[config.mk]
export PLATFORM = asap7
export DESIGN_NAME = xml_tag_matcher_flat
export DESIGN_NICKNAME = d
export VERILOG_FILES = /design/src/rtl/xml_tag_matcher_if.sv /design/src/rtl/xml_tag_matcher.sv /design/src/flat_wrapper.sv
export SDC_FILE = /design/constraint.sdc
export NUM_CORES = 1
export LEC_CHECK = 0
export BUFFER_PORTS_ARGS = -buffer_cell BUFx4_ASAP7_75t_R
export CORE_MARGIN = 2.5
export CORE_UTILIZATION = 30
export CORNER = WC
export DETAILED_ROUTE_END_ITERATION = 6
export PLACE_DENSITY_LB_ADDON = 0.25
export RECOVER_POWER = 50
export SLEW_MARGIN = 10
export SYNTH_ARGS = -nofsm -noshare
export SYNTH_HDL_FRONTEND = slang
export SYNTH_SLANG_ARGS = --single-unit
[constraint.sdc]
# times in ps, capacitances in fF
create_clock -name CLOCK -period 590 [get_ports CLOCK]
set_input_delay 29.5 -clock CLOCK [delete_from_list [all_inputs] [get_ports CLOCK]]
set_output_delay 29.5 -clock CLOCK [all_outputs]
set_load 1 [all_outputs]
[src/rtl/xml_tag_matcher_if.sv]
// Annotated character stream from the XML decoder plus the matcher's target
// configuration and its forwarded-data / marker outputs.
interface xml_tag_matcher_if #(
   parameter int MAXLEN = 16,
   parameter int CNTW   = 16
);
   localparam int LENW = $clog2(MAXLEN + 1);

   logic                  newMsg;
   logic [7:0]            in;
   logic                  inValid;
   logic                  isTagName;
   logic                  isData;
   logic                  isComment;
   logic [3:0]            tagDepth;
   logic [8*MAXLEN-1:0]   matchName;
   logic [LENW-1:0]       matchLen;
   logic [7:0]            out;
   logic                  outValid;
   logic                  matchStart;
   logic                  matchEnd;
   logic                  active;
   logic [3:0]            matchDepth;
   logic [CNTW-1:0]       matchCount;

   modport master (
      output newMsg, in, inValid, isTagName, isData, isComment, tagDepth,
             matchName, matchLen,
      input  out, outValid, matchStart, matchEnd, active, matchDepth, matchCount
   );

   modport slave (
      input  newMsg, in, inValid, isTagName, isData, isComment, tagDepth,
             matchName, matchLen,
      output out, outValid, matchStart, matchEnd, active, matchDepth, matchCount
   );
endinterface

[src/rtl/xml_tag_matcher.sv]
// Matches completed tag names against a programmed target and forwards the
// matching element's data. Define XML_MATCH_CASEFOLD_EN for ASCII case-insensitive names.
module xml_tag_matcher #(
   parameter int MAXLEN = 16,
   parameter int CNTW   = 16
) (
   input logic              CLOCK,
   input logic              reset,
   xml_tag_matcher_if.slave bus
);
   localparam int IDXW = $clog2(MAXLEN + 2);

   typedef enum logic {IDLE = 1'b0, ACTIVE = 1'b1} state_t;

   state_t          r_state;
   state_t          w_state_nx;
   state_t          w_state_post;
   logic [IDXW-1:0] r_idx;
   logic            r_nameOk;
   logic            r_prevName;
   logic [3:0]      r_mdepth;
   logic [3:0]      w_mdepth_nx;
   logic [CNTW-1:0] r_count;
   logic [7:0]      r_out;
   logic            r_outValid;
   logic            r_start;
   logic            r_end;

   logic            w_cmp;
   logic            w_cmpl;
   logic            w_hit;
   logic            w_start;
   logic            w_end;
   logic            w_fwd;
   logic            w_byte_eq;
   logic [7:0]      w_tgt_byte;
   logic [IDXW-1:0] w_len;

   function automatic logic [7:0] fold(input logic [7:0] c);
`ifdef XML_MATCH_CASEFOLD_EN
      fold = (c >= 8'h41 && c <= 8'h5A) ? (c | 8'h20) : c;
`else
      fold = c;
`endif
   endfunction

   // Stops one past MAXLEN so an overlong name can never equal any matchLen.
   function automatic logic [IDXW-1:0] idx_inc(input logic [IDXW-1:0] v);
      if (v == IDXW'(MAXLEN + 1)) return v;
      return v + 1'b1;
   endfunction

   function automatic logic [CNTW-1:0] cnt_inc(input logic [CNTW-1:0] v);
      if (&v) return v;
      return v + 1'b1;
   endfunction

   always_comb begin
      w_tgt_byte = 8'h00;
      for (int k = 0; k < MAXLEN; k++) begin
         if (r_idx == IDXW'(k)) w_tgt_byte = bus.matchName[8*k +: 8];
      end
   end

   assign w_len     = IDXW'(bus.matchLen);
   assign w_byte_eq = (fold(bus.in) == fold(w_tgt_byte));
   assign w_cmp     = bus.isTagName & ~bus.isComment;
   assign w_cmpl    = ~bus.isTagName & r_prevName;
   assign w_hit     = r_nameOk & (r_idx == w_len) & (bus.matchLen != '0);

   // Depth-drop end is resolved first; the name completion then sees the post-end state.
   always_comb begin
      w_state_nx   = r_state;
      w_state_post = r_state;
      w_mdepth_nx  = r_mdepth;
      w_start      = 1'b0;
      w_end        = 1'b0;
      w_fwd        = 1'b0;
      if (bus.inValid) begin
         if (r_state == ACTIVE && bus.tagDepth < r_mdepth) begin
            w_end        = 1'b1;
            w_state_post = IDLE;
         end
         w_state_nx = w_state_post;
         if (w_cmpl) begin
            if (w_state_post == IDLE) begin
               if (w_hit) begin
                  w_start     = 1'b1;
                  w_state_nx  = ACTIVE;
                  w_mdepth_nx = bus.tagDepth;
               end
            end else if (bus.tagDepth == r_mdepth) begin
               w_end = 1'b1;
               if (w_hit) w_start = 1'b1;
               else       w_state_nx = IDLE;
            end
         end
         w_fwd = (r_state == ACTIVE) & bus.isData & ~bus.isComment & ~w_end;
      end
   end

   always_ff @(posedge CLOCK) begin
      if (reset || bus.newMsg) r_state <= IDLE;
      else                     r_state <= w_state_nx;
   end

   always_ff @(posedge CLOCK) begin
      if (reset || bus.newMsg) begin
         r_idx      <= '0;
         r_nameOk   <= 1'b1;
         r_prevName <= 1'b0;
         r_mdepth   <= 4'd0;
         r_out      <= 8'h00;
         r_outValid <= 1'b0;
         r_start    <= 1'b0;
         r_end      <= 1'b0;
         if (reset) r_count <= '0;
      end else begin
         r_start    <= w_start;
         r_end      <= w_end;
         r_outValid <= w_fwd;
         r_out      <= w_fwd ? bus.in : 8'h00;
         r_mdepth   <= w_mdepth_nx;
         if (w_start) r_count <= cnt_inc(r_count);
         if (bus.inValid) begin
            r_prevName <= bus.isTagName;
            if (w_cmpl) begin
               r_idx    <= '0;
               r_nameOk <= 1'b1;
            end else if (w_cmp) begin
               r_nameOk <= r_nameOk & (r_idx < w_len) & w_byte_eq;
               r_idx    <= idx_inc(r_idx);
            end
         end
      end
   end

   assign bus.out        = r_out;
   assign bus.outValid   = r_outValid;
   assign bus.matchStart = r_start;
   assign bus.matchEnd   = r_end;
   assign bus.active     = (r_state == ACTIVE);
   assign bus.matchDepth = r_mdepth;
   assign bus.matchCount = r_count;
endmodule
[src/flat_wrapper.sv]
// flat-port wrapper written by rule: the top's interface ports become plain ports
module xml_tag_matcher_flat 
#(
   parameter int MAXLEN = 16,
   parameter int CNTW   = 16
)
  (CLOCK, reset, bus_newMsg, bus_in, bus_inValid, bus_isTagName, bus_isData, bus_isComment, bus_tagDepth, bus_matchName, bus_matchLen, bus_out, bus_outValid, bus_matchStart, bus_matchEnd, bus_active, bus_matchDepth, bus_matchCount);
  xml_tag_matcher_if #(.MAXLEN(MAXLEN), .CNTW(CNTW)) bus_i ();
  input logic CLOCK;
  input logic reset;
  input wire logic [$bits(bus_i.newMsg)-1:0] bus_newMsg;
  input wire logic [$bits(bus_i.in)-1:0] bus_in;
  input wire logic [$bits(bus_i.inValid)-1:0] bus_inValid;
  input wire logic [$bits(bus_i.isTagName)-1:0] bus_isTagName;
  input wire logic [$bits(bus_i.isData)-1:0] bus_isData;
  input wire logic [$bits(bus_i.isComment)-1:0] bus_isComment;
  input wire logic [$bits(bus_i.tagDepth)-1:0] bus_tagDepth;
  input wire logic [$bits(bus_i.matchName)-1:0] bus_matchName;
  input wire logic [$bits(bus_i.matchLen)-1:0] bus_matchLen;
  output wire logic [$bits(bus_i.out)-1:0] bus_out;
  output wire logic [$bits(bus_i.outValid)-1:0] bus_outValid;
  output wire logic [$bits(bus_i.matchStart)-1:0] bus_matchStart;
  output wire logic [$bits(bus_i.matchEnd)-1:0] bus_matchEnd;
  output wire logic [$bits(bus_i.active)-1:0] bus_active;
  output wire logic [$bits(bus_i.matchDepth)-1:0] bus_matchDepth;
  output wire logic [$bits(bus_i.matchCount)-1:0] bus_matchCount;
  assign bus_i.newMsg = bus_newMsg;
  assign bus_i.in = bus_in;
  assign bus_i.inValid = bus_inValid;
  assign bus_i.isTagName = bus_isTagName;
  assign bus_i.isData = bus_isData;
  assign bus_i.isComment = bus_isComment;
  assign bus_i.tagDepth = bus_tagDepth;
  assign bus_i.matchName = bus_matchName;
  assign bus_i.matchLen = bus_matchLen;
  assign bus_out = bus_i.out;
  assign bus_outValid = bus_i.outValid;
  assign bus_matchStart = bus_i.matchStart;
  assign bus_matchEnd = bus_i.matchEnd;
  assign bus_active = bus_i.active;
  assign bus_matchDepth = bus_i.matchDepth;
  assign bus_matchCount = bus_i.matchCount;
  xml_tag_matcher #(.MAXLEN(MAXLEN), .CNTW(CNTW)) u_core (.CLOCK(CLOCK), .reset(reset), .bus(bus_i));
endmodule
[asap7_excerpts/config.mk]
# Excerpt of asap7/config.mk
# The design's config.mk overrides what is set with ?=.
export DONT_USE_CELLS          = *x1p*_ASAP7* *xp*_ASAP7*
export DONT_USE_CELLS          += SDF* ICG*
export IO_PLACER_H             ?= M4
export IO_PLACER_V             ?= M5
export MIN_ROUTING_LAYER       ?= M2
export MIN_CLK_ROUTING_LAYER   ?= M4
export MAX_ROUTING_LAYER       ?= M7
[asap7_excerpts/tech.lef]
# Excerpt of asap7/lef/asap7_tech_1x_201209.lef
LAYER M1
  TYPE ROUTING ;
  DIRECTION VERTICAL ;
  PITCH 0.036 ;
  WIDTH 0.018 ;
END M1
LAYER M2
  TYPE ROUTING ;
  DIRECTION HORIZONTAL ;
  WIDTH 0.018 ;
  PITCH 0.045 0.036 ;
END M2
LAYER M3
  TYPE ROUTING ;
  DIRECTION VERTICAL ;
  PITCH 0.036 ;
  WIDTH 0.018 ;
END M3
LAYER M4
  TYPE ROUTING ;
  DIRECTION HORIZONTAL ;
  PITCH 0.048 ;
  WIDTH 0.024 ;
END M4
LAYER M5
  TYPE ROUTING ;
  DIRECTION VERTICAL ;
  PITCH 0.048 ;
  WIDTH 0.024 ;
END M5
LAYER M6
  TYPE ROUTING ;
  DIRECTION HORIZONTAL ;
  PITCH 0.064 ;
  WIDTH 0.032 ;
END M6
LAYER M7
  TYPE ROUTING ;
  DIRECTION VERTICAL ;
  PITCH 0.064 ;
  WIDTH 0.032 ;
  TYPE ROUTING ;
  DIRECTION VERTICAL ;
END M7
# Excerpt of asap7/lef/asap7sc7p5t_28_R_1x_220121a.lef
SITE asap7sc7p5t
  CLASS CORE ;
  SIZE 0.054 BY 0.270 ;
END asap7sc7p5t
[asap7_excerpts/setRC.tcl]
# Excerpt of asap7/setRC.tcl
# Resistance in kohm and capacitance in fF, per um of wire. Final timing uses extracted values instead.
set_layer_rc -layer M2 -resistance 4.62311E-02 -capacitance 1.84542E-01
set_layer_rc -layer M3 -resistance 3.63251E-02 -capacitance 1.53955E-01
set_layer_rc -layer M4 -resistance 2.03083E-02 -capacitance 1.89434E-01
set_layer_rc -layer M5 -resistance 1.93005E-02 -capacitance 1.71593E-01
set_layer_rc -layer M6 -resistance 1.18619E-02 -capacitance 1.76146E-01
set_layer_rc -layer M7 -resistance 1.25311E-02 -capacitance 1.47030E-01
set_wire_rc -signal -resistance 3.23151E-02 -capacitance 1.73323E-01
set_wire_rc -clock -resistance 5.13971E-02 -capacitance 1.44549E-01
[asap7_excerpts/cells.lib]
/* Parts of the Liberty data used for synthesis and timing (excerpt, values as in the source).
   Cells: for some kinds of gate, the type with the most total area after synthesis of the first
   run. It also covers part of the worst setup path after synthesis of the first run. Delay tables
   are given for some arcs of that path. Of an arc's conditions, only those that set its delay on
   the path are kept. Further tables are examples, with their first few index points only. All files
   have the units and conditions of the first. Other cells, attributes and tables are omitted. */
/* asap7/lib/NLDM/asap7sc7p5t_AO_RVT_SS_nldm_211120.lib.gz */
library (asap7sc7p5t_AO_RVT_SS_nldm_211120) {
  delay_model : table_lookup;
  capacitive_load_unit (1,ff);
  leakage_power_unit : "1pW";
  time_unit : "1ps";
  voltage_unit : "1V";
  nom_temperature : 100;
  nom_voltage : 0.63;
  operating_conditions (PVT_0P63V_100C) {
    process : 1;
    temperature : 100;
    voltage : 0.63;
  }
  cell (AO221x1_ASAP7_75t_R) {
    area : 0.1458;
    leakage_power () {
      value : 1552.65;
    }
    pin (Y) {
      direction : output;
      function : "(A1 * A2) + (B1 * B2) + (C)";
      max_capacitance : 46.08;
    }
    pin (A1) {
      direction : input;
      capacitance : 0.437155;
      rise_capacitance : 0.434319;
      fall_capacitance : 0.437155;
    }
    pin (A2) {
      direction : input;
      capacitance : 0.404668;
      rise_capacitance : 0.403759;
      fall_capacitance : 0.404668;
    }
    pin (B1) {
      direction : input;
      capacitance : 0.483656;
      rise_capacitance : 0.483545;
      fall_capacitance : 0.483656;
    }
    pin (B2) {
      direction : input;
      capacitance : 0.451061;
      rise_capacitance : 0.451061;
      fall_capacitance : 0.44697;
    }
    pin (C) {
      direction : input;
      capacitance : 0.447895;
      rise_capacitance : 0.443705;
      fall_capacitance : 0.447895;
    }
  }
}
/* asap7/lib/NLDM/asap7sc7p5t_OA_RVT_SS_nldm_211120.lib.gz */
library (asap7sc7p5t_OA_RVT_SS_nldm_211120) {
  cell (OA21x2_ASAP7_75t_R) {
    area : 0.10206;
    leakage_power () {
      value : 2495.68;
    }
    pin (Y) {
      direction : output;
      function : "(A1 * B) + (A2 * B)";
      max_capacitance : 92.16;
    }
    pin (A1) {
      direction : input;
      capacitance : 0.513005;
      rise_capacitance : 0.508331;
      fall_capacitance : 0.513005;
    }
    pin (A2) {
      direction : input;
      capacitance : 0.542924;
      rise_capacitance : 0.542924;
      fall_capacitance : 0.542145;
    }
    pin (B) {
      direction : input;
      capacitance : 0.531608;
      rise_capacitance : 0.531608;
      fall_capacitance : 0.525547;
    }
  }
}
/* asap7/lib/NLDM/asap7sc7p5t_SEQ_RVT_SS_nldm_220123.lib */
library (asap7sc7p5t_SEQ_RVT_SS_nldm_220123) {
  lu_table_template (delay_template_7x7) {
    variable_1 : input_net_transition;
    variable_2 : total_output_net_capacitance;
  }
  power_lut_template (passive_power_template_7x1) {
    variable_1 : input_transition_time;
  }
  cell (DFFHQNx1_ASAP7_75t_R) {
    area : 0.2916;
    leakage_power () {
      value : 3148.24;
    }
    pin (QN) {
      direction : output;
      function : "IQN";
      max_capacitance : 46.08;
      timing () {
        related_pin : "CLK";
        timing_sense : non_unate;
        timing_type : rising_edge;
        cell_rise (delay_template_7x7) {
          index_1 ("5, 10, 20, 40, 80, 160, 320");
          index_2 ("0.72, 1.44, 2.88, 5.76, 11.52, 23.04, 46.08");
          values ( \
            "68.8935, 76.5347, 89.0468, 110.158, 148.157, 222.098, 369.315", \
            "70.7005, 78.3365, 90.8545, 111.962, 149.964, 223.905, 371.122", \
            "74.3807, 82.0118, 94.5251, 115.641, 153.635, 227.579, 374.803", \
            "81.1795, 88.81, 101.323, 122.435, 160.434, 234.392, 381.591", \
            "91.51, 99.1698, 111.686, 132.8, 170.79, 244.732, 391.961", \
            "106.218, 113.873, 126.389, 147.51, 185.513, 259.439, 406.666", \
            "126.752, 134.408, 146.944, 168.06, 206.058, 280.033, 427.459" \
          );
        }
      }
    }
    pin (CLK) {
      direction : input;
      capacitance : 0.446638;
      rise_capacitance : 0.446567;
      fall_capacitance : 0.446638;
      internal_power () {
        when : "(!D * !QN)";
        fall_power (passive_power_template_7x1) {
          index_1 ("5, 10, 20");
          values ( \
            "0.451302, 0.449199, 0.445102" \
          );
        }
      }
    }
    pin (D) {
      direction : input;
      capacitance : 0.524726;
      rise_capacitance : 0.524726;
      fall_capacitance : 0.518657;
    }
    ff (IQN,IQNN) {
      clocked_on : "CLK";
      next_state : "!D";
    }
  }
}
/* asap7/lib/NLDM/asap7sc7p5t_SIMPLE_RVT_SS_nldm_211120.lib.gz */
library (asap7sc7p5t_SIMPLE_RVT_SS_nldm_211120) {
  lu_table_template (delay_template_7x7_x1) {
    variable_1 : input_net_transition;
    variable_2 : total_output_net_capacitance;
  }
  cell (AND2x2_ASAP7_75t_R) {
    area : 0.08748;
    leakage_power () {
      value : 2258.46;
    }
    pin (Y) {
      direction : output;
      function : "(A * B)";
      max_capacitance : 92.16;
    }
    pin (A) {
      direction : input;
      capacitance : 0.447496;
      rise_capacitance : 0.447496;
      fall_capacitance : 0.437154;
    }
    pin (B) {
      direction : input;
      capacitance : 0.490388;
      rise_capacitance : 0.489888;
      fall_capacitance : 0.490388;
    }
  }
  cell (NAND2x1_ASAP7_75t_R) {
    area : 0.08748;
    leakage_power () {
      value : 1019.9;
    }
    pin (Y) {
      direction : output;
      function : "(!A) + (!B)";
      max_capacitance : 46.08;
    }
    pin (A) {
      direction : input;
      capacitance : 0.924899;
      rise_capacitance : 0.924899;
      fall_capacitance : 0.89242;
    }
    pin (B) {
      direction : input;
      capacitance : 0.924444;
      rise_capacitance : 0.924352;
      fall_capacitance : 0.924444;
    }
  }
  cell (OR3x1_ASAP7_75t_R) {
    area : 0.08748;
    pin (Y) {
      direction : output;
      function : "(A) + (B) + (C)";
      max_capacitance : 46.08;
      timing () {
        related_pin : "C";
        timing_sense : positive_unate;
        timing_type : combinational;
        cell_fall (delay_template_7x7_x1) {
          index_1 ("5, 10, 20, 40, 80, 160, 320");
          index_2 ("0.72, 1.44, 2.88, 5.76, 11.52, 23.04, 46.08");
          values ( \
            "43.1336, 48.6578, 57.6897, 73.1781, 101.795, 157.706, 269.092", \
            "44.2832, 49.8127, 58.8612, 74.3498, 102.966, 158.86, 270.26", \
            "46.2898, 51.8108, 60.8392, 76.32, 104.954, 160.882, 272.265", \
            "49.9615, 55.4759, 64.4735, 79.9924, 108.598, 164.506, 275.89", \
            "55.8616, 61.5917, 70.8082, 86.4769, 115.17, 171.063, 282.463", \
            "63.9555, 70.0792, 79.7669, 95.8531, 124.937, 181.136, 292.48", \
            "75.9836, 82.5547, 92.858, 109.67, 139.301, 195.703, 307.468" \
          );
        }
      }
    }
    pin (A) {
      direction : input;
      capacitance : 0.549179;
      rise_capacitance : 0.549179;
      fall_capacitance : 0.548439;
    }
    pin (B) {
      direction : input;
      capacitance : 0.510903;
      rise_capacitance : 0.504309;
      fall_capacitance : 0.510903;
    }
    pin (C) {
      direction : input;
      capacitance : 0.511424;
      rise_capacitance : 0.50249;
      fall_capacitance : 0.511424;
    }
  }
  cell (XNOR2x2_ASAP7_75t_R) {
    area : 0.16038;
    pin (Y) {
      direction : output;
      function : "(A * B) + (!A * !B)";
      max_capacitance : 92.16;
      timing () {
        related_pin : "B";
        timing_sense : negative_unate;
        timing_type : combinational;
        when : "!A";
        cell_fall (delay_template_7x7_x1) {
          index_1 ("5, 10, 20, 40, 80, 160, 320");
          index_2 ("1.44, 2.88, 5.76, 11.52, 23.04, 46.08, 92.16");
          values ( \
            "51.3078, 56.915, 65.9731, 81.4372, 110.101, 166.17, 277.841", \
            "52.9318, 58.5412, 67.5719, 83.0683, 111.733, 167.797, 279.48", \
            "55.9515, 61.5495, 70.5937, 86.0931, 114.759, 170.833, 282.501", \
            "61.3654, 66.9726, 76.0082, 91.496, 120.165, 176.244, 287.913", \
            "69.093, 74.6678, 83.7015, 99.2027, 127.833, 183.915, 295.574", \
            "80.7825, 86.3606, 95.3609, 110.77, 139.363, 195.42, 307.062", \
            "97.6364, 103.203, 112.251, 127.734, 156.332, 212.305, 323.952" \
          );
        }
      }
    }
    pin (A) {
      direction : input;
      capacitance : 0.902191;
      rise_capacitance : 0.901377;
      fall_capacitance : 0.902191;
    }
    pin (B) {
      direction : input;
      capacitance : 0.858791;
      rise_capacitance : 0.858791;
      fall_capacitance : 0.773648;
    }
  }
}
# --- Word-level counts from Yosys, hierarchy flattened ---
# Cells that the tools add are included.
word_totals:
  ff_bits: 39
  in_bits: 152
classes:
  add_sub_neg: 2
  order_cmp: 2
  eq_ne: 22
  muxes: 49
  bitwise: 15
  n_reduce_logical: 13
ops:
  columns: ["cell", "count"]
  rows:
  - ["$mux W8", 16]
  - ["$mux W16", 4]
  - ["$eq A5 B4 Y1 const B", 8]
  - ["$mux W1", 26]
  - ["$eq A5 B3 Y1 const B", 4]
  - ["$add A16 B1 Y16 const B", 1]
  - ["$reduce_and A16 Y1", 1]
  - ["$mux W5", 3]
  - ["$eq A5 B2 Y1 const B", 2]
  - ["$and A1 B1 Y1", 9]
  - ["$eq A8 B8 Y1", 1]
  - ["$ne A3 B2 Y1 const B", 2]
  - ["$not A1 Y1", 6]
  - ["$reduce_and A3 Y1", 2]
  - ["$add A5 B1 Y5 const B", 1]
  - ["$eq A5 B1 Y1 const B", 1]
  - ["$eq A5 B5 Y1", 1]
  - ["$eq A5 B5 Y1 const B", 1]
  - ["$logic_not A5 Y1", 1]
  - ["$lt A5 B5 Y1", 1]
  - ["$reduce_bool A5 Y1", 1]
  - ["$eq A4 B4 Y1", 1]
  - ["$lt A4 B4 Y1", 1]
  - ["$reduce_and A4 Y1", 1]
  - ["6 further kinds", 8]

# --- Longest topological paths before layout ---
# Gate-level depths: netlist of the first run.
logic_depth:
  ltp_word: 21
  ltp_mapped: 11

# --- Worst setup path after synthesis of the first run ---
# OpenSTA, ideal clock, no wires.
synth_path:
  kind: "register to register"
  from: "reg u_core.r_mdepth[1], in the netlist u_core.bus.matchDepth[1]"
  to: "reg u_core.r_count[14], in the netlist u_core.bus.matchCount[14]"
  setup_ps: 29.8
  t_arrival_ps: 567.7
  path_slack_ps: -7.5
  stages_incl_launch_ff: 10
  n_path_buf: 0
  synth_period_minus_slack_ps: 597.5
  cell_sequence: "DFFHQNx1 -> XNOR2x2 -> OR4x1 -> OA211x2 -> OR4x1 -> AND2x4 -> OR3x1 -> OR3x1 -> OR2x2 -> AOI22x1"
synth_between:
  elab_chain_len: 9
  elab_cells_between_ends: 11
  classes_between: "order compare: 1; eq/ne: 1; mux: 6; reduce/logical: 3"
synth_rtl:
  columns: ["element", "line", "rtl"]
  rows:
  - ["start, declared", "xml_tag_matcher.sv:21", "logic [3:0] r_mdepth;"]
  - ["start signal, assigned", "xml_tag_matcher.sv:123", "r_mdepth <= w_mdepth_nx;"]
  - ["$lt A4 B4 Y1", "xml_tag_matcher.sv:80", "if (r_state == ACTIVE && bus.tagDepth < r_mdepth) begin"]
  - ["$logic_and A1 B1 Y1", "xml_tag_matcher.sv:80", null]
  - ["$mux W1", "xml_tag_matcher.sv:80", null]
  - ["$mux W1", "xml_tag_matcher.sv:79", "if (bus.inValid) begin"]
  - ["$mux W1 (*)", "xml_tag_matcher.sv:86", "if (w_state_post == IDLE) begin"]
  - ["$mux W1 (*)", "xml_tag_matcher.sv:85", "if (w_cmpl) begin"]
  - ["$mux W1 (*)", "xml_tag_matcher.sv:79", null]
  - ["$reduce_bool A2 Y1 (no line) (*)", null, null]
  - ["$reduce_and A3 Y1 (no line) (*)", null, null]
  - ["end signal, assigned", "xml_tag_matcher.sv:124", "if (w_start) r_count <= cnt_inc(r_count);"]
  - ["end, declared", "xml_tag_matcher.sv:23", "logic [CNTW-1:0] r_count;"]
# Mark *: on every way between the ends. The rest lies on a longest branch, timed or not. The select of a mux whose other input is x is not followed.
# A chain may end at the register's enable or synchronous reset.

# --- Worst setup path in the final report of the first run ---
layout_path:
  from: "reg u_core.r_idx[1]"
  to: "reg u_core.r_nameOk"
layout_between:
  elab_chain_len: 21
  elab_cells_between_ends: 38
  classes_between: "order compare: 1; eq/ne: 16; mux: 18; bitwise: 2; reduce/logical: 1"
layout_rtl:
  columns: ["element", "line", "rtl"]
  rows:
  - ["start, declared", "xml_tag_matcher.sv:18", "logic [IDXW-1:0] r_idx;"]
  - ["start signal, assigned", "xml_tag_matcher.sv:132", "r_idx <= idx_inc(r_idx);"]
  - ["$logic_not A5 Y1", "xml_tag_matcher.sv:61", "if (r_idx == IDXW'(k)) w_tgt_byte = bus.matchName[8*k +: 8];"]
  - ["$mux W8 (16 in a row)", "xml_tag_matcher.sv:61", null]
  - ["$eq A8 B8 Y1", "xml_tag_matcher.sv:66", "assign w_byte_eq = (fold(bus.in) == fold(w_tgt_byte));"]
  - ["$and A1 B1 Y1 (*)", "xml_tag_matcher.sv:131", "r_nameOk <= r_nameOk & (r_idx < w_len) & w_byte_eq;"]
  - ["$mux W1 (*)", "xml_tag_matcher.sv:130", "end else if (w_cmp) begin"]
  - ["$mux W1 (*)", "xml_tag_matcher.sv:127", "if (w_cmpl) begin"]
  - ["end signal, assigned", "xml_tag_matcher.sv:131", null]
  - ["end, declared", "xml_tag_matcher.sv:19", "logic r_nameOk;"]
# Marks and branches as above.

# --- Use of the excerpt's cells after synthesis of the first run ---
synth_cell_usage:
  columns: ["cell", "count", "area_um2"]
  rows:
  - ["DFFHQNx1", 39, 11.372]
  - ["AND2x2", 41, 3.587]
  - ["OA21x2", 28, 2.858]
  - ["AO221x1", 16, 2.333]
  - ["NAND2x1", 26, 2.274]
  - ["XNOR2x2", 12, 1.925]
  - ["OR3x1", 21, 1.837]
  - ["other types (30)", 255, 24.203]
  - ["total", 438, 50.388]

# --- Slew, load and delay along the worst setup path after synthesis of the first run ---
# OpenSTA, ideal clock, no wires.
synth_path_start:
  kind: "register to register"
  launch_clock_arrival_ps: 0.0
synth_path_arcs:
  columns: ["cell", "pins", "edge_in_out", "in_slew_ps", "fanout", "output_load_fF", "cell_delay_ps"]
  rows:
  - ["DFFHQNx1", "CLK -> QN", "rise -> rise", 0.0, 5, 4.33, 97.8]
  - ["XNOR2x2", "B -> Y", "rise -> fall", 78.1, 1, 0.55, 65.3]
  - ["OR4x1", "A -> Y", "fall -> fall", 15.4, 2, 0.88, 53.0]
  - ["OA211x2", "C -> Y", "fall -> fall", 24.1, 2, 1.74, 63.1]
  - ["OR4x1", "C -> Y", "fall -> fall", 26.0, 2, 1.84, 68.9]
  - ["AND2x4", "B -> Y", "fall -> fall", 34.0, 8, 4.44, 39.8]
  - ["OR3x1", "C -> Y", "fall -> fall", 19.0, 4, 2.66, 59.3]
  - ["OR3x1", "C -> Y", "fall -> fall", 37.7, 3, 1.91, 58.0]
  - ["OR2x2", "B -> Y", "fall -> fall", 31.6, 2, 1.62, 43.1]
  - ["AOI22x1", "A2 -> Y", "fall -> rise", 19.2, 1, 0.52, 19.5]
synth_capture:
  t_arrival_ps: 567.7
  t_required_ps: 560.2
  path_slack_ps: -7.5

==> results of run 1 <==
## layer usage
| metal | global-route usage [%] | up-vias |
|---|---|---|
| M1 | - | 2075 |
| M2 | 14.9 | 2759 |
| M3 | 12.9 | 446 |
| M4 | 3.20 | 190 |
| M5 | 5.42 | 4 |
| M6 | 0 | 4 |
| M7 | 0 | - |
## power breakdown
group	total, W	switching [W]	internal, W
registers	0.0000616	0.000000170	0.0000613
logic	0.0000404	0.0000118	0.0000274
clock network	0.0000382	0.0000237	0.0000145
## kinds of logic after synthesis
| family | after synthesis | synth area share [%] |
|---|---|---|
| AND/OR/NAND/NOR | 175 | 32.1 |
| AO/OA/AOI/OAI | 132 | 31.0 |
| buffers and inverters | 73 | 8.28 |
| flip-flops | 39 | 22.6 |
| XOR/XNOR | 17 | 5.47 |
| adder cells (fa/ha/maj) | 2 | 0.521 |
## cells in the mapped netlist, drive strengths merged (7+ instances only)
master,n,share of area [%]
INV,46,4.0
AND2,42,7.4
DFFHQN,39,23
AND3,30,5.2
OA21,28,5.7
BUF,27,4.3
NAND2,26,4.5
AO21,23,4.0
OR3,21,3.6
AO32,19,4.4
OR4,17,3.4
AO221,16,4.6
OA211,14,3.2
XNOR2,14,4.5
OR2,11,1.9
AND4,10,2.0
NOR2,8,1.4
OA22,7,2.0
OAI21,7,1.6
## worst max-delay path by stage
stage	start	endpoint	slack [ps]	cells after the start
floorplan	u_core.bus.matchDepth[1]$_SDFFE_PP0P_	u_core.bus.matchCount[14]$_SDFFCE_PP0P_	2	9
global placement	u_core.r_idx[1]$_SDFFE_PP0P_	u_core.r_nameOk$_SDFFE_PP1P_	-3	10
detailed placement	u_core.r_idx[1]$_SDFFE_PP0P_	u_core.r_nameOk$_SDFFE_PP1P_	-4	10
CTS	u_core.r_idx[1]$_SDFFE_PP0P_	u_core.r_nameOk$_SDFFE_PP1P_	0.1	9
global route	u_core.r_idx[4]$_SDFFE_PP0P_	u_core.r_nameOk$_SDFFE_PP1P_	-8	10
finish	u_core.r_idx[1]$_SDFFE_PP0P_	u_core.r_nameOk$_SDFFE_PP1P_	6	9
## sequential cells by signal (all words and copies together) (netlist names)
register               count
u_core.bus.out             8
u_core.bus.active          1
u_core.bus.matchDepth      4
u_core.bus.matchEnd        1
u_core.bus.matchCount     16
u_core.bus.outValid        1
u_core.r_prevName          1
u_core.bus.matchStart      1
u_core.r_nameOk            1
u_core.r_idx               5
## cell type report
| cell class | count | area share [%] |
|---|---|---|
| multi-input combinational | 326 | 46.1 |
| timing repair buffer | 250 | 31.7 |
| sequential | 39 | 14.9 |
| tap | 94 | 3.58 |
| inverter | 46 | 2.67 |
| clock buffer | 5 | 0.667 |
| clock inverter | 3 | 0.381 |
## timing repair
action,CTS,global route
setup buffers,6,5
hold buffers,11,1
endpoints found under the hold margin,12,1
gates resized for setup,4,13
endpoints found under the setup margin,2,3
pin swaps,0,3
## through the flow
step           instance area [sq um]  setup slack, ps  power (W)
6_report                        76.5             5.55   0.000140
4_1_cts                         75.5           0.0953   0.000141
3_5_place_dp                    73.4            -3.54   0.000103
3_3_place_gp                    73.4            -2.91   0.000103
2_1_floorplan                   50.4             1.82  0.0000779
5_1_grt                         76.5            -7.64   0.000145
==> flow_metrics.env, run 1 <==
export IMPL_h_tree_depth=2
export IMPL_nNetsFinal=820
export IMPL_hold_ws_ps=6.22
export IMPL_rrSetupSlack_ps=6
export IMPL_multiInputGateArea_sq_um=35.3
export IMPL_die_area_sq_um=323
export IMPL_dieWidth_um=18.0
export IMPL_mostFrequentLayoutCells="BUFx4 (188), BUFx2 (52), INVx1 (44), AND2x2 (38), DFFHQNx1 (38)"
export IMPL_cts_root_buf="BUFx4"
export IMPL_setup_tns_ps=0
export IMPL_drt_iter0_markers=151
export IMPL_cp_start_kind="flip-flop"
export IMPL_synth_main_ff_cell="DFFHQNx1"
export IMPL_p_per_area_nw_per_um2=1830
export IMPL_hold_depth=2
export IMPL_irDropWorstVdd_uv=760
export IMPL_cp_arrival_ps=647
export IMPL_fp_dieH_um=18.0
export IMPL_ys_seq_area_share_pct=22.6
export IMPL_tightestPinTransition_ps=170
export IMPL_grt_util_all_layers_pct=7.34
export IMPL_max_cap_viol_count=0
export IMPL_hp_class="in2reg"
export IMPL_post_route_period_util_pct=99.1
export IMPL_nFillCells=912
export IMPL_hold_path_end="u_core.bus.matchDepth[2]$_SDFFE_PP0P_"
export IMPL_netlist_area_sq_um=50.4
export IMPL_grt_pass1_wl_um=2940
export IMPL_wl_m2_um=726
export IMPL_timing_rr_end="u_core.r_nameOk$_SDFFE_PP1P_"
export IMPL_io_buffers=183
export IMPL_route_m4_wl_um=218
export IMPL_cts_tree="built"
export IMPL_yosysUniqueCellTypes=37
export IMPL_hold_start="bus_tagDepth[2]"
export IMPL_clk_latency_ps=85
export IMPL_wl_um=2040
export IMPL_worstPathRequired_ps=653
export IMPL_synthArstFlopShare_pct=0
export IMPL_utilization_pct=46.7
export IMPL_coreArea_sq_um=164
export IMPL_place_inst=732
export IMPL_setup_viol=0
export IMPL_antenna_left=0
export IMPL_cp_slowest_cell="DFFHQNx2"
export IMPL_initial_utilization_pct=30.8
export IMPL_maxSlewHeadroom_pct=46.9
export IMPL_regToRegStartpoint="u_core.r_idx[1]$_SDFFE_PP0P_"
export IMPL_clk_pin_slew_ps=39
export IMPL_regArea_sq_um=11.4
export IMPL_leakagePower_nw=1190
export IMPL_fmax_mhz=1710
export IMPL_cpPeakStageDelay_ps=127
export IMPL_syn_avg_cell_area_sq_um=0.115
export IMPL_grt_ovfl_total=0
export IMPL_io_pins=184
export IMPL_vias=5478
export IMPL_rsz0062_at_grt="true"
export IMPL_crit_fanout=11
export IMPL_fin_crit_ps=584
export IMPL_cp_num_buf_inv=2
export IMPL_area_growth_syn_to_layout_pct=51.9
export IMPL_remaining_drc_errors=0
export IMPL_numCtsBuffers=5
export IMPL_drtPass1Iterations=4
export IMPL_m3_length_um=823
export IMPL_r2r_cells=9
export IMPL_final_common_cell="BUFx4"
export IMPL_grt_pass1_vias=5126
export IMPL_crit_family="simple AND/OR/NAND/NOR gates"
export IMPL_cp_end_kind="flip-flop"
export IMPL_fin_skew_ps=6.99
export IMPL_critical_path_class="reg2reg"
export IMPL_wire_per_inst_um=2.68
export IMPL_clockBufferDepth=2
export IMPL_drive_above_1_share_pct=58.6
export IMPL_crit_chain="BUFx3 -> OR4x1 -> BUFx6f -> OA21x2 -> AO221x1 -> OR3x1 -> AO21x1 -> OR5x1 -> OAI21x1"
export IMPL_synth_seq_cells=39
export IMPL_syn_inst=438
export IMPL_gp_congestion=0.643
export IMPL_finalHoldViolations=0
export IMPL_viasPerCell=7.18
export IMPL_dpl_hpwl_um=1750
export IMPL_clock_sinks=39
export IMPL_status="finished, final reports clean"
export IMPL_final_cells=763
export IMPL_syn_num_nets=590
export IMPL_std_cell_rows=47
export IMPL_yosys_warnings=1
export IMPL_grt_max_degree=15
export IMPL_diodes=0
export IMPL_slew_violations=0
No activity file was read; power rests on OpenSTA's default activity.
==> inputs of run 2 (changes only) <==
REMOVE_ABC_BUFFERS = 1   (was not set)
==> run 2 against run 1 <==
Cell count rose by 1.7%. First-iteration DRC count did not move. Count of clock-buffer cells in the layout rose by 1. Critical path depth rose by 1. Via count grew 0.13%. Clock power about the same. Clock skew is 0.34 ps lower. Non-clock buffer count rose by 13. Fmax down 0.40%. Cell area increased by 1.8%. Sequential power is essentially flat. Largest cell class unchanged.
==> flow_metrics.env, run 2 (synthesized netlist as in run 1, its figures left out) <==
export IMPL_status="finished, final reports clean"
export IMPL_io_pins=184
export IMPL_grt_ovfl_total=0
export IMPL_dieWidth_um=18.0
export IMPL_clkPwrFrac_pct=27.1
export IMPL_tightestPinTransition_ps=156
export IMPL_clk_latency_ps=82
export IMPL_worstPathRequired_ps=655
export IMPL_gp_congestion=0.586
export IMPL_final_cells=776
export IMPL_diodes=0
export IMPL_crit_fanout=6
export IMPL_wire_per_inst_um=2.59
export IMPL_drive_above_1_share_pct=59.2
export IMPL_swShare_pct=24.2
export IMPL_cp_slowest_cell="DFFHQNx1"
export IMPL_p_per_area_nw_per_um2=1800
export IMPL_net_switching_power_w=0.0000339
export IMPL_cp_arrival_ps=651
export IMPL_crit_chain="BUFx6f -> AND2x4 -> AND3x4 -> AO222x2 -> OR3x1 -> AO221x1 -> OR3x1 -> AO21x1 -> OR5x1 -> OAI21x1"
export IMPL_utilization_pct=47.5
export IMPL_pwr_share_seq_pct=43.9
export IMPL_coreArea_sq_um=164
export IMPL_cts_tree="built"
export IMPL_viasPerCell=7.07
export IMPL_mostFrequentLayoutCells="BUFx4 (188), BUFx2 (61), INVx1 (44), DFFHQNx1 (39), AND2x2 (38)"
export IMPL_hold_ws_ps=7.90
export IMPL_h_tree_depth=2
export IMPL_area_growth_syn_to_layout_pct=54.5
export IMPL_antenna_left=0
export IMPL_p_int_w=0.000105
export IMPL_cts_root_buf="BUFx4"
export IMPL_critical_path_class="reg2reg"
export IMPL_dpl_hpwl_um=1740
export IMPL_grt_pass1_wl_um=2900
export IMPL_clockBufferDepth=2
export IMPL_post_route_period_util_pct=99.5
export IMPL_io_buffers=183
export IMPL_grt_max_degree=15
export IMPL_numCtsBuffers=5
export IMPL_setup_viol=0
export IMPL_cp_start_kind="flip-flop"
export IMPL_setup_tns_ps=0
export IMPL_place_inst=739
export IMPL_die_area_sq_um=323
export IMPL_clk_pin_slew_ps=39
export IMPL_cpPeakStageDelay_ps=105
export IMPL_slew_violations=0
export IMPL_clock_sinks=39
export IMPL_fp_dieH_um=18.0
export IMPL_cp_end_kind="flip-flop"
export IMPL_initial_utilization_pct=30.8
export IMPL_drt_iter0_markers=151
export IMPL_std_cell_rows=47
export IMPL_maxSlewHeadroom_pct=51.1
export IMPL_fmax_mhz=1700
export IMPL_grt_pass1_vias=5157
export IMPL_comb_power_share_pct=29.0
export IMPL_fin_skew_ps=6.65
export IMPL_rrSetupSlack_ps=3
export IMPL_finalHoldViolations=0
export IMPL_grt_util_all_layers_pct=7.14
export IMPL_max_cap_viol_count=0
export IMPL_irDropWorstVdd_uv=842
export IMPL_nNetsFinal=833
export IMPL_remaining_drc_errors=0
export IMPL_wl_um=2010
export IMPL_leakagePower_nw=1230
export IMPL_rsz0062_at_grt="true"
export IMPL_fin_crit_ps=587
export IMPL_vias=5485
export IMPL_path_common_cell="OR3x1"
export IMPL_final_common_cell="BUFx4"
export IMPL_hp_class="in2reg"
export IMPL_largest_register_ffs=16
export IMPL_drtPass1Iterations=4
==> run 2: area by class of cell <==
class / count / area (sq um)
Sequential cell: 39 / 11.4
Tap cell: 94 / 2.74
Inverter: 46 / 2.04
Clock inverter: 2 / 0.190
Multi-Input combinational cell: 326 / 35.5
Timing Repair Buffer: 263 / 25.4
Clock buffer: 6 / 0.627
Fill cell: 888 / 85.9
==> run 2: metal layers <==
layer	GRT usage, %	vias up	wire length (um)
M7	0	-	0
M6	0	2	0
M5	4.53	4	224
M4	4.24	165	291
M3	12.7	472	833
M2	13.9	2741	663
M1	-	2101	-
==> run 2: power groups by stage <==
| stage | registers [W] | logic (W) | clock network (W) |
|---|---|---|---|
| final | 0.0000616 | 0.0000407 | 0.0000380 |
| after global routing | 0.0000615 | 0.0000421 | 0.0000408 |
| after global placement | 0.0000642 | 0.0000391 | 0 |
| after floorplan | 0.0000645 | 0.0000130 | 0 |
| after CTS | 0.0000616 | 0.0000402 | 0.0000390 |
| after detailed placement | 0.0000642 | 0.0000391 | 0 |
==> run 2: worst paths after layout <==
| kind | startpoint | endpoint | cells after the start |
|---|---|---|---|
| max | u_core.r_idx[3]$_SDFFE_PP0P_ | u_core.r_nameOk$_SDFFE_PP1P_ | 10 |
| min | bus_tagDepth[2] | u_core.bus.matchDepth[2]$_SDFFE_PP0P_ | 2 |
| max reg2reg | u_core.r_idx[3]$_SDFFE_PP0P_ | u_core.r_nameOk$_SDFFE_PP1P_ | 10 |
| min reg2reg | u_core.bus.matchCount[14]$_SDFFCE_PP0P_ | u_core.bus.matchCount[14]$_SDFFCE_PP0P_ | 1 |
==> run 2: worst max-delay path, delay by kind of cell (launching register included) <==
family	cells	cell delay [ps]
compound gates	4	168
buf+inv	1	43
flops	1	105
simple gates	5	251
==> run 2: what timing repair did <==
action,in CTS,in global routing
resized for setup,4,14
setup endpoints to repair,2,4
cloned,0,2
endpoints found under the hold margin,12,0
setup buffers,3,13
hold buffers,11,0
pin swaps,0,10
==> run 2: stage by stage <==
step,cell area [sq um],total power (W),setup WS (ps)
after floorplan,48.2,0.0000775,-119
after global placement,74.1,0.000103,4.83
after detailed placement,74.1,0.000103,-5.49
after CTS,76.1,0.000141,1.08
after global routing,77.9,0.000144,-9.86
final,77.9,0.000140,3.21
==> inputs of run 3 (changes only) <==
ABC_AREA = 1   (was not set)
==> run 3 against run 2 <==
Via count down 4.2%. Cell count grew 8.8%. Die area grew 13%. Hold slack gained 4.3 ps. Flip-flop and latch count stayed put. Largest power group unchanged. Cell area up 7.6%.
==> flow_metrics.env, run 3 <==
export IMPL_max_cap_viol_count=0
export IMPL_initial_utilization_pct=30.9
export IMPL_use_m3_pct=9.62
export IMPL_dieWidth_um=19.1
export IMPL_r2r_cells=15
export IMPL_ys_seq_area_share_pct=19.0
export IMPL_grt_pass1_wl_um=2870
export IMPL_largest_register_ffs=16
export IMPL_coreArea_sq_um=193
export IMPL_grt_max_degree=17
export IMPL_synth_seq_cells=39
export IMPL_cp_start_kind="flip-flop"
export IMPL_synthTopCellsByArea="DFFHQNx1 (19%), OAI21x1 (7.2%), NAND2x1 (7.2%)"
export IMPL_grt_ovfl_total=0
export IMPL_synth_top_area_cell="DFFHQNx1"
export IMPL_placedInstanceArea_sq_um=81.1
export IMPL_maxSlewHeadroom_pct=54.1
export IMPL_regArea_sq_um=11.4
export IMPL_drt_iter0_markers=79
export IMPL_io_pins=184
export IMPL_slew_violations=0
export IMPL_crit_fanout=16
export IMPL_fin_crit_ps=575
export IMPL_remaining_drc_errors=0
export IMPL_design_area_sq_um=83.8
export IMPL_numCtsBuffers=5
export IMPL_post_route_period_util_pct=97.4
export IMPL_fin_skew_ps=5.36
export IMPL_syn_inst=532
export IMPL_p_per_area_nw_per_um2=1780
export IMPL_clk_latency_ps=80
export IMPL_mostFrequentLayoutCells="BUFx4 (188), INVx1 (87), NAND2x1 (49), NOR2x1 (44), DFFHQNx1 (38)"
export IMPL_hold_depth=2
export IMPL_die_area_sq_um=366
export IMPL_gp_congestion=0.551
export IMPL_synth_top_area_share_pct=19.0
export IMPL_cp_end_kind="flip-flop"
export IMPL_grtUsagem4_pct=5.89
export IMPL_setup_tns_ps=0
export IMPL_area_growth_syn_to_layout_pct=40.2
export IMPL_status="finished, final reports clean"
export IMPL_diodes=0
export IMPL_nNetsFinal=894
export IMPL_critical_path_class="reg2reg"
export IMPL_leakagePower_nw=1180
export IMPL_tightestPinTransition_ps=147
export IMPL_h_tree_depth=2
export IMPL_irDropWorstVdd_uv=708
export IMPL_cp_arrival_ps=641
export IMPL_yosysMostFrequentCell="INVx1"
export IMPL_viasPerCell=6.22
export IMPL_clockBufferDepth=2
export IMPL_io_buffers=183
export IMPL_wire_per_inst_um=2.26
export IMPL_drive_above_1_share_pct=42.2
export IMPL_clock_sinks=39
export IMPL_syn_avg_cell_area_sq_um=0.112
export IMPL_cts_tree="built"
export IMPL_wl_um=1910
export IMPL_std_cell_rows=51
export IMPL_yosys_warnings=1
export IMPL_clk_pin_slew_ps=34
export IMPL_final_common_cell="BUFx4"
export IMPL_rsz0062_at_grt="true"
export IMPL_grt_pass1_vias=5255
export IMPL_synthArstFlopShare_pct=0
export IMPL_setup_viol=0
export IMPL_fmax_mhz=1740
export IMPL_busiest_layer="M2"
export IMPL_netlist_area_sq_um=59.8
export IMPL_worstPathRequired_ps=656
export IMPL_multiInputGateArea_sq_um=42.4
export IMPL_dpl_hpwl_um=1700
export IMPL_vias=5253
export IMPL_fp_dieH_um=19.1
export IMPL_finalHoldViolations=0
export IMPL_cts_root_buf="BUFx4"
export IMPL_grt_util_all_layers_pct=6.22
export IMPL_yosysUniqueCellTypes=42
export IMPL_synth_main_ff_cell="DFFHQNx1"
export IMPL_antenna_left=0
export IMPL_hp_class="in2reg"
export IMPL_grtUsagem2_pct=11.8
export IMPL_drtPass1Iterations=4
export IMPL_nFillCells=973
export IMPL_synthTopCellsByCount="INVx1 (85), NAND2x1 (49), NOR2x1 (46)"
-- run 3: changes by cell type in the layout (fill, tap and decap cells not counted), moves of 9 or more --
cell,delta
NAND3x1,+24
OAI21x1,+30
AO32x1,-14
BUFx2,-28
NOR3x1,+17
AO221x1,-15
BUFx6f,-9
OR2x2,-10
NOR2x1,+36
AOI21x1,+24
AND2x2,-19
OA21x2,-19
INVx1,+43
NAND2x1,+23
-- run 3: cells by family (layout without fill, tap and decap cells) --
group | Yosys count | after routing | share of synthesized area, %
XOR/XNOR | 13 | 13 | 3.49
buffers and inverters | 115 | 325 | 10.5
flip-flops | 39 | 39 | 19.0
AND/OR/NAND/NOR | 230 | 230 | 41.1
AO/OA/AOI/OAI | 134 | 134 | 25.7
adder cells (fa/ha/maj) | 1 | 1 | 0.219
-- run 3: layout make-up --
type | count | share of cell area [%]
clock buffer | 7 | 0.991
inverter | 95 | 5.22
multi-input combinational | 378 | 50.6
sequential | 39 | 13.6
tap | 102 | 3.55
timing repair buffer | 223 | 26.1
-- run 3: worst max-delay path, stage by stage, from the launching register on --
cell,delay (ps)
DFFHQNx1,100
INVx3,23
AND3x2,52
NAND2x2,24
NOR2x2,20
AND2x4,34
NAND2x2,21
NOR2x2,26
AND2x4,38
AND4x1,53
AOI21x1,20
AOI21x1,27
BUFx6f,45
INVx4,22
AND2x4,32
NOR2x2,13
-- run 3: metal layers --
metal / vias to the layer above / routed length [um]
M6: 0 / 0
M3: 335 / 690
M1: 2190 / -
M4: 90 / 360
M5: 0 / 193
M7: - / 0
M2: 2638 / 661
-- run 3: where the power goes --
group / internal, W / leakage, nW / switching [W] / total (W)
registers: 0.0000620 / 99.6 / 0.000000548 / 0.0000627
logic: 0.0000282 / 1060 / 0.0000177 / 0.0000470
clock network: 0.0000199 / 14.4 / 0.0000192 / 0.0000392
-- run 3: path summary, 6_finish.rpt --
check / startpoint / end / slack, ps
setup / recovery: u_core.bus.matchCount[1]$_SDFFCE_PP0P_ / u_core.bus.matchCount[1]$_SDFFCE_PP0P_ / 15
hold / removal: bus_tagDepth[2] / u_core.bus.matchDepth[2]$_SDFFE_PP0P_ / 12
setup reg to reg: u_core.bus.matchCount[1]$_SDFFCE_PP0P_ / u_core.bus.matchCount[1]$_SDFFCE_PP0P_ / 15
hold reg to reg: u_core.bus.matchCount[6]$_SDFFCE_PP0P_ / u_core.bus.matchCount[6]$_SDFFCE_PP0P_ / 80
-- run 3: per-stage QoR --
| stage | util [%] | instances | total power, W | setup slack (ps) | hold slack, ps |
|---|---|---|---|---|---|
| 3_5_place_dp | 42.0 | 816 | 0.000111 | 2.43 | 79.8 |
| 3_3_place_gp | 42.0 | 816 | 0.000110 | 7.36 | 78.1 |
| 5_1_grt | 43.4 | 844 | 0.000154 | -4.33 | 6.92 |
| 4_1_cts | 42.8 | 833 | 0.000150 | 2.17 | 0.00683 |
| 6_report | 43.4 | 844 | 0.000149 | 15.3 | 12.2 |
| 2_1_floorplan | - | 512 | 0.0000834 | -102 | 33.6 |
-- run 3: repair_timing --
item | 4_1_cts | 5_1_grt
hold endpoints to repair | 10 | 1
resized for setup | 0 | 6
hold buffers | 10 | 1
setup endpoints to repair | 0 | 5
setup buffers | 0 | 10
